`src/rtl/ppu_mem_arbiter.sv`:
```
// Shares the VRAM and OAM ports between CPU, PPU fetchers and OAM DMA,
// applying the LCD-mode lockout rules and running the $FF46 DMA engine.
module ppu_mem_arbiter #(
    parameter int DMA_LEN         = 160,
    parameter int TICKS_PER_BYTE  = 4,
    parameter int DMA_START_DELAY = 4
) (
    input  logic        clk_in,
    input  logic        rst_in,
    input  logic        tick_in,
    input  logic        lcd_en_in,
    input  logic [1:0]  ppu_mode_in,
    input  logic        cpu_req_in,
    input  logic [15:0] cpu_addr_in,
    input  logic        cpu_we_in,
    input  logic [7:0]  cpu_wdata_in,
    output logic [7:0]  cpu_rdata_out,
    output logic        cpu_ack_out,
    input  logic        ppu_vram_req_in,
    input  logic [12:0] ppu_vram_addr_in,
    output logic [7:0]  ppu_vram_data_out,
    output logic        ppu_vram_valid_out,
    input  logic        ppu_oam_req_in,
    input  logic [7:0]  ppu_oam_addr_in,
    output logic [7:0]  ppu_oam_data_out,
    output logic        ppu_oam_valid_out,
    output logic [12:0] vram_addr_out,
    output logic        vram_we_out,
    output logic [7:0]  vram_wdata_out,
    input  logic [7:0]  vram_rdata_in,
    output logic [7:0]  oam_addr_out,
    output logic        oam_we_out,
    output logic [7:0]  oam_wdata_out,
    input  logic [7:0]  oam_rdata_in,
    output logic        dma_src_req_out,
    output logic [15:0] dma_src_addr_out,
    input  logic [7:0]  dma_src_data_in,
    input  logic        dma_src_valid_in,
    output logic        dma_active_out
);

    typedef enum logic [1:0] {
        DMA_IDLE,
        DMA_START,
        DMA_XFER
    } dma_state_t;

    typedef enum logic [2:0] {
        RSP_NONE,
        RSP_VRAM,
        RSP_OAM,
        RSP_FF,
        RSP_ZERO,
        RSP_REG
    } rsp_t;

    localparam logic [7:0] LAST_IDX   = 8'(DMA_LEN - 1);
    localparam logic [7:0] START_LAST = 8'(DMA_START_DELAY - 1);
    localparam logic [7:0] BYTE_LAST  = 8'(TICKS_PER_BYTE - 1);

    dma_state_t state_q, state_d;
    rsp_t       rsp_q, rsp_d;
    logic [7:0] tcnt_q, tcnt_d;
    logic [7:0] idx_q, idx_d;
    logic [7:0] shadow_q, shadow_d;
    logic [7:0] src_hi_q, src_hi_d;
    logic       pend_q, pend_d;
    logic       req_q, req_d;
    logic       pvv_q, pov_q;

    logic act;
    logic cpu_vram_hit, cpu_oam_hit, cpu_void_hit, cpu_dma_hit;
    logic ppu_owns_vram, ppu_owns_oam, cpu_owns_oam;
    logic dma_restart, dma_wr;
    logic ppu_vram_go, ppu_oam_go, cpu_vram_go, cpu_oam_go;

    // Combinational port drives are gated so every output reads 0 in reset
    assign act           = !rst_in;
    assign cpu_vram_hit  = cpu_addr_in[15:13] == 3'b100;
    assign cpu_oam_hit   = cpu_addr_in[15:8] == 8'hFE && cpu_addr_in[7:0] < 8'hA0;
    assign cpu_void_hit  = cpu_addr_in[15:8] == 8'hFE && cpu_addr_in[7:0] >= 8'hA0;
    assign cpu_dma_hit   = cpu_addr_in == 16'hFF46;
    assign ppu_owns_vram = lcd_en_in && ppu_mode_in == 2'd3;
    assign ppu_owns_oam  = lcd_en_in && ppu_mode_in[1];
    assign cpu_owns_oam  = !dma_active_out && !ppu_owns_oam;
    assign dma_restart   = act && cpu_req_in && cpu_we_in && cpu_dma_hit;
    assign dma_wr        = act && pend_q && dma_src_valid_in && !dma_restart;
    assign ppu_vram_go   = act && ppu_vram_req_in && ppu_owns_vram;
    assign ppu_oam_go    = act && ppu_oam_req_in && ppu_owns_oam && !dma_wr;
    assign cpu_vram_go   = act && cpu_req_in && cpu_vram_hit && !ppu_owns_vram;
    assign cpu_oam_go    = act && cpu_req_in && cpu_oam_hit && cpu_owns_oam;

    always_comb begin
        rsp_d = RSP_NONE;
        if (act && cpu_req_in) begin
            unique case (1'b1)
                cpu_vram_hit: rsp_d = cpu_we_in ? RSP_ZERO :
                                      (ppu_owns_vram ? RSP_FF : RSP_VRAM);
                cpu_oam_hit:  rsp_d = cpu_we_in ? RSP_ZERO :
                                      (cpu_owns_oam ? RSP_OAM : RSP_FF);
                cpu_void_hit: rsp_d = RSP_ZERO;
                cpu_dma_hit:  rsp_d = cpu_we_in ? RSP_ZERO : RSP_REG;
                default:      rsp_d = RSP_NONE;
            endcase
        end
    end

    always_comb begin
        vram_addr_out  = 13'h0;
        vram_we_out    = 1'b0;
        vram_wdata_out = 8'h00;
        if (ppu_vram_go) begin
            vram_addr_out = ppu_vram_addr_in;
        end else if (cpu_vram_go) begin
            vram_addr_out  = cpu_addr_in[12:0];
            vram_we_out    = cpu_we_in;
            vram_wdata_out = cpu_we_in ? cpu_wdata_in : 8'h00;
        end
    end

    always_comb begin
        oam_addr_out  = 8'h00;
        oam_we_out    = 1'b0;
        oam_wdata_out = 8'h00;
        if (dma_wr) begin
            oam_addr_out  = idx_q;
            oam_we_out    = 1'b1;
            oam_wdata_out = dma_src_data_in;
        end else if (ppu_oam_go) begin
            oam_addr_out = ppu_oam_addr_in;
        end else if (cpu_oam_go) begin
            oam_addr_out  = cpu_addr_in[7:0];
            oam_we_out    = cpu_we_in;
            oam_wdata_out = cpu_we_in ? cpu_wdata_in : 8'h00;
        end
    end

    always_comb begin
        state_d  = state_q;
        tcnt_d   = tcnt_q;
        idx_d    = idx_q;
        pend_d   = pend_q;
        req_d    = 1'b0;
        shadow_d = shadow_q;
        src_hi_d = src_hi_q;
        unique case (state_q)
            DMA_IDLE: ;
            DMA_START: begin
                if (tick_in) begin
                    if (tcnt_q == START_LAST) begin
                        state_d = DMA_XFER;
                        tcnt_d  = 8'h00;
                        req_d   = 1'b1;
                        pend_d  = 1'b1;
                    end else begin
                        tcnt_d = tcnt_q + 8'd1;
                    end
                end
            end
            DMA_XFER: begin
                if (dma_wr) begin
                    pend_d = 1'b0;
                    if (idx_q == LAST_IDX) begin
                        state_d = DMA_IDLE;
                        idx_d   = 8'h00;
                    end else begin
                        idx_d = idx_q + 8'd1;
                    end
                end
                // A byte slot with its request still outstanding is skipped
                if (tick_in) begin
                    if (tcnt_q == BYTE_LAST) begin
                        tcnt_d = 8'h00;
                        if (!pend_q) begin
                            req_d  = 1'b1;
                            pend_d = 1'b1;
                        end
                    end else begin
                        tcnt_d = tcnt_q + 8'd1;
                    end
                end
            end
            default: state_d = DMA_IDLE;
        endcase
        if (dma_restart) begin
            shadow_d = cpu_wdata_in;
            src_hi_d = cpu_wdata_in >= 8'hE0 ? (cpu_wdata_in & 8'hDF) : cpu_wdata_in;
            state_d  = DMA_START;
            tcnt_d   = 8'h00;
            idx_d    = 8'h00;
            pend_d   = 1'b0;
            req_d    = 1'b0;
        end
    end

    always_ff @(posedge clk_in or posedge rst_in) begin
        if (rst_in) begin
            state_q  <= DMA_IDLE;
            rsp_q    <= RSP_NONE;
            tcnt_q   <= 8'h00;
            idx_q    <= 8'h00;
            shadow_q <= 8'h00;
            src_hi_q <= 8'h00;
            pend_q   <= 1'b0;
            req_q    <= 1'b0;
            pvv_q    <= 1'b0;
            pov_q    <= 1'b0;
        end else begin
            state_q  <= state_d;
            rsp_q    <= rsp_d;
            tcnt_q   <= tcnt_d;
            idx_q    <= idx_d;
            shadow_q <= shadow_d;
            src_hi_q <= src_hi_d;
            pend_q   <= pend_d;
            req_q    <= req_d;
            pvv_q    <= ppu_vram_go;
            pov_q    <= ppu_oam_go;
        end
    end

    always_comb begin
        unique case (rsp_q)
            RSP_VRAM: cpu_rdata_out = vram_rdata_in;
            RSP_OAM:  cpu_rdata_out = oam_rdata_in;
            RSP_FF:   cpu_rdata_out = 8'hFF;
            RSP_REG:  cpu_rdata_out = shadow_q;
            default:  cpu_rdata_out = 8'h00;
        endcase
    end

    assign cpu_ack_out        = rsp_q != RSP_NONE;
    assign ppu_vram_valid_out = pvv_q;
    assign ppu_vram_data_out  = pvv_q ? vram_rdata_in : 8'h00;
    assign ppu_oam_valid_out  = pov_q;
    assign ppu_oam_data_out   = pov_q ? oam_rdata_in : 8'h00;
    assign dma_src_req_out    = req_q;
    assign dma_src_addr_out   = {src_hi_q, idx_q};
    assign dma_active_out     = state_q != DMA_IDLE;

endmodule

```
`config.mk`:
```
export PLATFORM = ihp-sg13g2
export DESIGN_NAME = ppu_mem_arbiter
export DESIGN_NICKNAME = d
export VERILOG_FILES = /design/src/rtl/ppu_mem_arbiter.sv
export SDC_FILE = /design/constraint.sdc
export NUM_CORES = 1
export LEC_CHECK = 0
export ABC_AREA = 1
export BUFFER_PORTS_ARGS = -buffer_cell sg13g2_buf_2
export CORE_UTILIZATION = 40
export DETAILED_ROUTE_END_ITERATION = 10
export HOLD_SLACK_MARGIN = 0.05
export MAX_ROUTING_LAYER = Metal4
export PLACE_DENSITY = 0.71
export SYNTH_ARGS = -nofsm -noshare
export SYNTH_HDL_FRONTEND = slang
export SYNTH_SLANG_ARGS = --single-unit
```
`constraint.sdc`:
```
create_clock -name clk_in -period 1.98 [get_ports clk_in]
set_input_delay 0.396 -clock clk_in [delete_from_list [all_inputs] [get_ports clk_in]]
set_output_delay 0.396 -clock clk_in [all_outputs]
set_load 0.02 [all_outputs]
```
==> reports/metrics.yaml, run 1 <==
status:
  status: "completed"
grt:
  grt_pass1_wl_um: 21000
  antenna_found_initial: 0
  grt_max_degree: 9
  track_usage_pct: 12.2
  overflow: 0
  grt_pass1_vias: 3212
critical_path:
  cp.required_ns: 1.58
  crit_type: "in2out"
  worstSetupStartpointType: "input pin"
  r2r_end: "tcnt_q[7]"
  cp.arrival_ns: 1.42
  rr_worst_depth: 10
  rrSetupSlack_ns: 0.72
  rr_startpoint: "state_q[0]"
  cp-end-kind: "output pin"
  path_max_fanout: 8
synthesis:
  yosysMostFrequentCell: "nand2_1"
  synth_compound_area_share_pct: 8.94
  syn-num-nets: 499
  post_synth_most_frequent_cells: "nand2_1 (120), inv_1 (64), nand3_1 (43)"
  synth_seq_cells: 34
  ys_types: 29
  synth.yosys.seq_area_share_pct: 34.6
  yosys-top-cells-area: "dfrbpq_1 (35%), nand2_1 (18%), nand3_1 (8.1%)"
  yosys.area.top_type: "dfrbpq_1"
  synth_area_um2: 4810
  synth_mux_area_share_pct: 1.51
  syn_avg_cell_area_um2: 11.5
  syn_inst: 419
  yosys.area_share.xor_xnor_pct: 1.51
  synth_flop_cell: "dfrbpq_1"
  yosys_warnings: 1
  synth_comb_area_leader: "simple AND/OR/NAND/NOR gates"
  synth_top_area_share_pct: 34.6
  yosys.area_share.simple_pct: 42.0
power:
  pwr-share-clk_pct: 20.7
  leakage_nw: 346
  p_total_mw: 1.61
  p_int_mw: 1.29
  combPwrFrac_pct: 15.2
  switching_power_mw: 0.319
  p_sw_share_pct: 19.8
  power.density_nw_per_um2: 247
  seqPwrFrac_pct: 64.1
  vdd_drop_max_mv: 3.89
floorplan:
  initial_core_util_pct: 41.7
  dieArea_um2: 20900
  taps: 0
  io-pin-count: 164
  die_h_um: 145
  coreArea_um2: 11500
  die_w_um: 145
  num_rows: 28
clock_tree:
  clkLatencyLatePin_ns: 0.22
  cts-root-buf: "buf_4"
  cts_tree: "done"
  cts-buffers-inserted: 9
  path_clk_slew_ns: 0.04
  htreeDepth: 3
  cts_buffer_depth: 2
  cts_hold_buf: 0
  clock_sinks: 34
sta:
  period_share_pct: 91.8
  period_needed_ns: 1.82
  slew-limit-headroom_pct: 81.2
  fmax_mhz: 550
  max_slew.worst_pin.slew_ns: 0.472
  slew_viol_final: 0
  rsz0062_at_grt: "yes"
  hold_viol: 0
  setup_viol: 0
  finClkSkew_ns: 0.00362
  drv_fanout: 0
hold_path:
  min_delay_path_depth: 2
  whs_endpoint: "src_hi_q[5]"
  min_from: "src_hi_q[5]"
  hp-class: "reg2reg"
final_layout:
  drive_gt1_share_pct: 30.8
  final_nets: 686
  final_area_um2: 6500
  syn_to_final_growth_pct: 35.3
  postLayoutCoreUtil_pct: 56.4
  fillers: 689
  regArea_um2: 1670
  multi_input_area_um2: 2590
  diodes: 0
detailed_routing:
  viasPerCell: 5.31
  first_pass_iters: 4
  route.detailed.drc: 0
  finalWirelength_um: 13800
  wl_per_cell_um: 22.5
  drt_iter0_markers: 145
  postRouteAntennaNets: 0
  via_count: 3241
placed_design:
  dp_hpwl_um: 11900
  place_congestion: 0.745
  io_buffers: 163
  placed_area_um2: 6310
flow_run:
  maxCapViolations: 0
cell type report:
class / instances / share of cell area, %
clock inverters: 6 / 0.502
multi-input cells: 301 / 39.9
repair buffers: 193 / 26.2
flip-flops and latches: 34 / 25.6
inverters: 67 / 5.75
clock buffers: 9 / 2.01
worst max path at each step:
stage	end	from	cells after the start	slack, ns
CTS	oam_addr_out[5]	cpu_addr_in[0]	11	0.13
detailed placement	tcnt_q[2]	cpu_addr_in[0]	11	0.11
floorplan	vram_wdata_out[0]	rst_in	7	0.13
global placement	oam_addr_out[5]	cpu_addr_in[0]	11	0.15
finish	oam_addr_out[5]	cpu_addr_in[6]	12	0.16
global route	oam_addr_out[6]	cpu_addr_in[0]	11	-0.01
timing repair:
| action | 4_1_cts | 5_1_grt |
|---|---|---|
| resized for setup | 0 | 4 |
| setup buffers | 0 | 3 |
| setup endpoints to repair | 0 | 13 |
| hold endpoints to repair | 0 | 0 |
registers in the layout, indices dropped and copies added, names as in the netlist:
register            cells
idx_q                   8
state_q                 2
ppu_vram_valid_out      1
ppu_oam_valid_out       1
pend_q                  1
shadow_q                8
dma_src_req_out         1
src_hi_q                1
tcnt_q                  8
rsp_q                   3
worst max-delay path, cell delays in order:
cell and delay, ns:
buf_2 0.06, inv_2 0.04, nor2_1 0.06, nand2_1 0.07, nor3_2 0.11, nand3_1 0.14, buf_2 0.14, buf_1 0.12
a21oi_1 0.09, nor2_1 0.04, nand2_1 0.04, buf_2 0.11
logic make-up after synthesis:
logic type	Yosys count
multiplexers	4
flip-flops	34
buffers and inverters	84
XOR/XNOR	5
AO/OA/AOI/OAI	46
AND/OR/NAND/NOR	246
cells in the final DEF, fill, tap and decap left out, types with 3 or more instances in the layout:
cell,netlist,final
mux2_1,4,4
a21oi_1,16,16
nand3_1,43,43
xnor2_1,5,5
buf_1,11,24
nand4_1,10,10
nand2_1,120,120
nand2b_1,3,3
buf_4,2,9
nor3_1,12,12
buf_2,2,169
inv_1,64,70
o21ai_1,26,26
nor2_1,31,31
nor2b_1,15,15
nor3_2,3,3
dfrbpq_1,34,34
per-layer routing:
| layer | track usage (%) | part of all wire, % | routed length [µm] | vias up |
|---|---|---|---|---|
| Metal2 | 22.3 | 53 | 7320 | 1454 |
| Metal1 | - | - | - | 1737 |
| Metal3 | 13.7 | 44 | 6080 | 50 |
| Metal4 | 0 | 2.5 | 350 | 0 |
| Metal5 | - | 0 | 0 | - |
stage by stage:
stage	setup slack (ns)	std cells	setup TNS [ns]	hold WS, ns
floorplan	0.126	419	0	0.264
global placement	0.152	592	0	0.275
detailed placement	0.109	592	0	0.284
CTS	0.130	607	0	0.297
global route	-0.0140	610	-0.0140	0.317
finish	0.162	610	0	0.296
power by group through the flow:
stage / logic [mW] / registers, mW / clock network [mW]
after floorplan: 0.134 / 1.04 / 0
after global placement: 0.236 / 1.04 / 0
after detailed placement: 0.243 / 1.04 / 0
after CTS: 0.245 / 1.03 / 0.346
after global routing: 0.271 / 1.04 / 0.375
final: 0.244 / 1.03 / 0.334
No activity file was read; power rests on OpenSTA's default activity.
==> run 2: changes to the inputs <==
--- a/config.mk
+++ b/config.mk
@@ -7,11 +7,13 @@
 export LEC_CHECK = 0
 export ABC_AREA = 1
 export BUFFER_PORTS_ARGS = -buffer_cell sg13g2_buf_2
-export CORE_UTILIZATION = 40
+export CELL_PAD_IN_SITES_DETAIL_PLACEMENT = 0
+export CELL_PAD_IN_SITES_GLOBAL_PLACEMENT = 1
+export CORE_UTILIZATION = 33
 export DETAILED_ROUTE_END_ITERATION = 10
 export HOLD_SLACK_MARGIN = 0.05
 export MAX_ROUTING_LAYER = Metal4
-export PLACE_DENSITY = 0.71
+export PLACE_DENSITY_LB_ADDON = 0.1
 export SYNTH_ARGS = -nofsm -noshare
 export SYNTH_HDL_FRONTEND = slang
 export SYNTH_SLANG_ARGS = --single-unit
==> reports/metrics.yaml, run 2 (synthesis gave the netlist of run 1 again) <==
final_layout:
  layout_commonest_cell: "buf_2"
  drive_gt1_share_pct: 31.0
  fillers: 936
  reg_top3: "idx_q (8), shadow_q (8), tcnt_q (8)"
  multi_input_area_um2: 2590
  final_cell_mix: "buf_2 (169), nand2_1 (120), inv_1 (70)"
  regArea_um2: 1670
  syn_to_final_growth_pct: 34.7
  fin_cells: 606
  final_area_um2: 6480
  final_nets: 682
  diodes: 0
sta:
  fmax_mhz: 557
  period_needed_ns: 1.79
  max_slew.worst_pin.slew_ns: 0.508
  finClkSkew_ns: 0.00418
  period_share_pct: 90.6
  timing.setup.tns_ns: 0
  slew_viol_final: 0
  drv_fanout: 0
  rsz0062_at_grt: "no"
  hold_viol: 0
  setup_viol: 0
  slew-limit-headroom_pct: 79.8
floorplan:
  io-pin-count: 164
  dieArea_um2: 24200
  taps: 0
  num_rows: 31
  initial_core_util_pct: 34.2
  coreArea_um2: 14100
  die_h_um: 156
  die_w_um: 156
power:
  power.density_nw_per_um2: 250
  leakage_nw: 498
  vdd_drop_max_mv: 7.80
  p_total_mw: 1.62
placed_design:
  dp.cells: 591
  dp_hpwl_um: 12300
  place_congestion: 0.735
  io_buffers: 163
  placed_area_um2: 6310
clock_tree:
  path_clk_slew_ns: 0.04
  cts_buffer_depth: 2
  cts-root-buf: "buf_4"
  cts_resized: 0
  htreeDepth: 3
  cts_tree: "done"
  postCtsSetupBuffers: 0
  clock_sinks: 34
  cts-buffers-inserted: 9
  cts_hold_buf: 0
  clkLatencyLatePin_ns: 0.23
hold_path:
  hp-class: "reg2reg"
  min_delay_path_depth: 2
  min_from: "tcnt_q[7]"
  whs_endpoint: "tcnt_q[7]"
detailed_routing:
  drt_iter0_markers: 190
  viasPerCell: 5.06
  first_pass_iters: 4
  dr_wl_metal3_um: 6780
  wl_metal2_um: 7500
  via_count: 3066
  wl_per_cell_um: 23.7
  maxUsedRoutingLayer: "Metal4"
  finalWirelength_um: 14400
  route.detailed.drc: 0
  postRouteAntennaNets: 0
  metal4_length_um: 86
critical_path:
  worstSetupStartpointType: "input pin"
  rrSetupSlack_ns: 0.72
  rr_worst_depth: 10
  cp.required_ns: 1.58
  rr_startpoint: "state_q[0]"
  cp.arrival_ns: 1.40
  cp-end-kind: "output pin"
  path_max_fanout: 8
  r2r_end: "tcnt_q[7]"
  crit_type: "in2out"
grt:
  track_usage_pct: 11.1
  antenna_found_initial: 0
  overflow: 0
  grt_max_degree: 9
  grt_pass1_vias: 3288
  grt_pass1_wl_um: 21900
flow_run:
  maxCapViolations: 0
status:
  status: "completed"
## run 2: layout make-up
type,instances,area share (%)
inverter,67,5.77
clock inverter,6,0.504
sequential,34,25.7
clock buffer,9,2.02
timing repair buffer,189,25.9
multi-input combinational,301,40.1
## run 2: through the flow
step	util (%)	setup slack [ns]	hold slack, ns
finish	46.1	0.185	0.291
global route	46.1	0.00465	0.301
CTS	46.0	0.131	0.289
detailed placement	44.9	0.132	0.279
global placement	44.9	0.155	0.276
floorplan	-	0.126	0.264
## run 2: report_power, final
part	switching (mW)	internal, mW
Sequential	0.0290	1.00
Combinational	0.131	0.111
Clock	0.167	0.175
## run 2: critical path, stage by stage
cell and delay (ns):
buf_2 0.06, nand3_1 0.13, nor3_2 0.13, nand3_1 0.16, buf_1 0.14, buf_2 0.13, a21oi_1 0.08, nor2_1 0.04
nand2_1 0.04, buf_2 0.10
## run 2: worst max path at each step
stage / cells past startpoint / startpoint / slack [ns] / to
after floorplan: 7 / rst_in / 0.13 / vram_wdata_out[0]
after global placement: 10 / cpu_addr_in[10] / 0.16 / oam_addr_out[4]
after detailed placement: 10 / cpu_addr_in[10] / 0.13 / oam_addr_out[3]
after CTS: 10 / cpu_addr_in[10] / 0.13 / oam_addr_out[3]
after global routing: 9 / cpu_addr_in[10] / 0.005 / oam_wdata_out[7]
final: 10 / cpu_addr_in[10] / 0.19 / oam_addr_out[4]
## run 2: layer usage
layer	up-vias	GRT usage [%]
Metal1	1721	-
Metal2	1324	19.4
Metal3	21	13.4
Metal4	0	0
Metal5	-	-
==> run 3: changes to the inputs <==
--- a/config.mk
+++ b/config.mk
@@ -10,6 +10,7 @@
 export CELL_PAD_IN_SITES_DETAIL_PLACEMENT = 0
 export CELL_PAD_IN_SITES_GLOBAL_PLACEMENT = 1
 export CORE_UTILIZATION = 33
+export CTS_BUF_LIST = sg13g2_buf_2 sg13g2_buf_4 sg13g2_buf_8
 export DETAILED_ROUTE_END_ITERATION = 10
 export HOLD_SLACK_MARGIN = 0.05
 export MAX_ROUTING_LAYER = Metal4
==> constraint.sdc (replaced) <==
create_clock -name clk_in -period 1.98 [get_ports clk_in]
set_input_delay 0.396 -clock clk_in [delete_from_list [all_inputs] [get_ports clk_in]]
set_output_delay 0.396 -clock clk_in [all_outputs]
set_load 0.005 [all_outputs]
==> reports/metrics.yaml, run 3 (synthesis gave the netlist of run 1 again) <==
status:
  status: "completed"
grt:
  track_usage_pct: 11.1
  grt_pass1_wl_um: 22000
  antenna_found_initial: 0
  overflow: 0
  grt_pass1_vias: 3292
  grt_max_degree: 9
floorplan:
  io-pin-count: 164
  die_h_um: 156
  dieArea_um2: 24200
  coreArea_um2: 14100
  num_rows: 31
  die_w_um: 156
  taps: 0
  initial_core_util_pct: 34.2
clock_tree:
  clkLatencyLatePin_ns: 0.22
  cts-buffers-inserted: 9
  cts_hold_buf: 0
  path_clk_slew_ns: 0.04
  clock_sinks: 34
  cts_buffer_depth: 2
  cts_tree: "done"
  cts-root-buf: "buf_4"
  htreeDepth: 3
sta:
  fmax_mhz: 550
  timing.setup.tns_ns: 0
  hold_viol: 0
  period_share_pct: 91.8
  slew_viol_final: 0
  rsz0062_at_grt: "no"
  max_slew.worst_pin.slew_ns: 0.497
  fin_ws_ns: 0.162
  period_needed_ns: 1.82
  drv_fanout: 0
  setup_viol: 0
  slew-limit-headroom_pct: 80.2
  finClkSkew_ns: 0.00323
critical_path:
  path_max_fanout: 7
  critPathMaxStageDelay_ns: 0.15
  path_cells: "buf_2 -> inv_4 -> nand2_1 -> nor2_1 -> nand3_1 -> nand2_2 -> buf_1 -> nor2b_1 -> nor2_1 -> nand2_1 -> buf_2"
  crit_path_top_delay_cell: "nand2_1"
  crit_type: "in2out"
  path_buf_inv: 4
  cp.required_ns: 1.58
  crit_family: "simple AND/OR/NAND/NOR gates"
  worstSetupStartpointType: "input pin"
  cp.arrival_ns: 1.42
  cp-end-kind: "output pin"
hold_path:
  hp-class: "reg2reg"
detailed_routing:
  finalWirelength_um: 14300
  route.detailed.drc: 0
  first_pass_iters: 5
  via_count: 3101
  drt_iter0_markers: 152
  viasPerCell: 5.10
  wl_per_cell_um: 23.6
  postRouteAntennaNets: 0
placed_design:
  io_buffers: 163
  dp_hpwl_um: 12400
  dp_slack_ns: 0.108
  place_congestion: 0.730
final_layout:
  final_nets: 684
  reg_top3: "idx_q (8), shadow_q (8), tcnt_q (8)"
  diodes: 0
  drive_gt1_share_pct: 30.8
  final_cell_mix: "buf_2 (167), nand2_1 (120), inv_1 (70)"
  fillers: 952
  syn_to_final_growth_pct: 35.1
  layout_commonest_cell: "buf_2"
power:
  leakage_nw: 491
  power.density_nw_per_um2: 247
  vdd_drop_max_mv: 9.62
flow_run:
  maxCapViolations: 0
[run 3: what timing repair did]
item	CTS	global route
hold endpoints to repair	0	0
setup buffers	0	0
gates resized for setup	0	3
setup endpoints to repair	0	11
[run 3: final cells by class]
cell class	instances	area, µm²	area share, %
clock inverter	6	32.7	0.503
timing repair buffer	191	1700	26.1
sequential	34	1670	25.6
multi-input combinational	301	2590	40.0
clock buffer	9	131	2.01
inverter	67	374	5.76
[run 3: where the power goes]
group	internal, mW	switching (mW)
Combinational	0.111	0.118
Sequential	1.00	0.0284
Clock	0.175	0.166
Total	1.29	0.312
[run 3: routing by layer]
metal   wire [µm]  GRT usage, %  up-vias
Metal5          0             -        -
Metal4         78             0        0
Metal3       6850          13.4       23
Metal2       7400          19.4     1344
Metal1          -             -     1734
[run 3: path summary, 6_finish.rpt]
path | startpoint | to | slack (ns) | depth (start not counted)
max | rst_in | oam_addr_out[7] | 0.16 | 11
min | idx_q[2] | idx_q[2] | 0.29 | 2
max reg2reg | state_q[0] | tcnt_q[7] | 0.75 | 10
min reg2reg | idx_q[2] | idx_q[2] | 0.29 | 2
max in group asynchronous | rst_in | idx_q[5] | 1.17 | 4
min in group asynchronous | rst_in | shadow_q[5] | 0.40 | 2
[run 3: worst min-delay path, delay by kind of cell (launching register included)]
| family | cells | cell delay [ns] |
|---|---|---|
| compound gates | 1 | 0.05 |
| flops | 1 | 0.19 |
| simple gates | 1 | 0.03 |
[run 3: metrics by stage]
step | power [mW] | hold slack (ns) | cell area (µm²) | instances | util [%]
final | 1.60 | 0.293 | 6490 | 608 | 46.2
after global routing | 1.68 | 0.314 | 6490 | 608 | 46.2
after CTS | 1.62 | 0.299 | 6490 | 608 | 46.1
after detailed placement | 1.27 | 0.287 | 6330 | 593 | 45.0
after global placement | 1.27 | 0.277 | 6330 | 593 | 45.0
after floorplan | 1.16 | 0.264 | 4810 | 419 | -
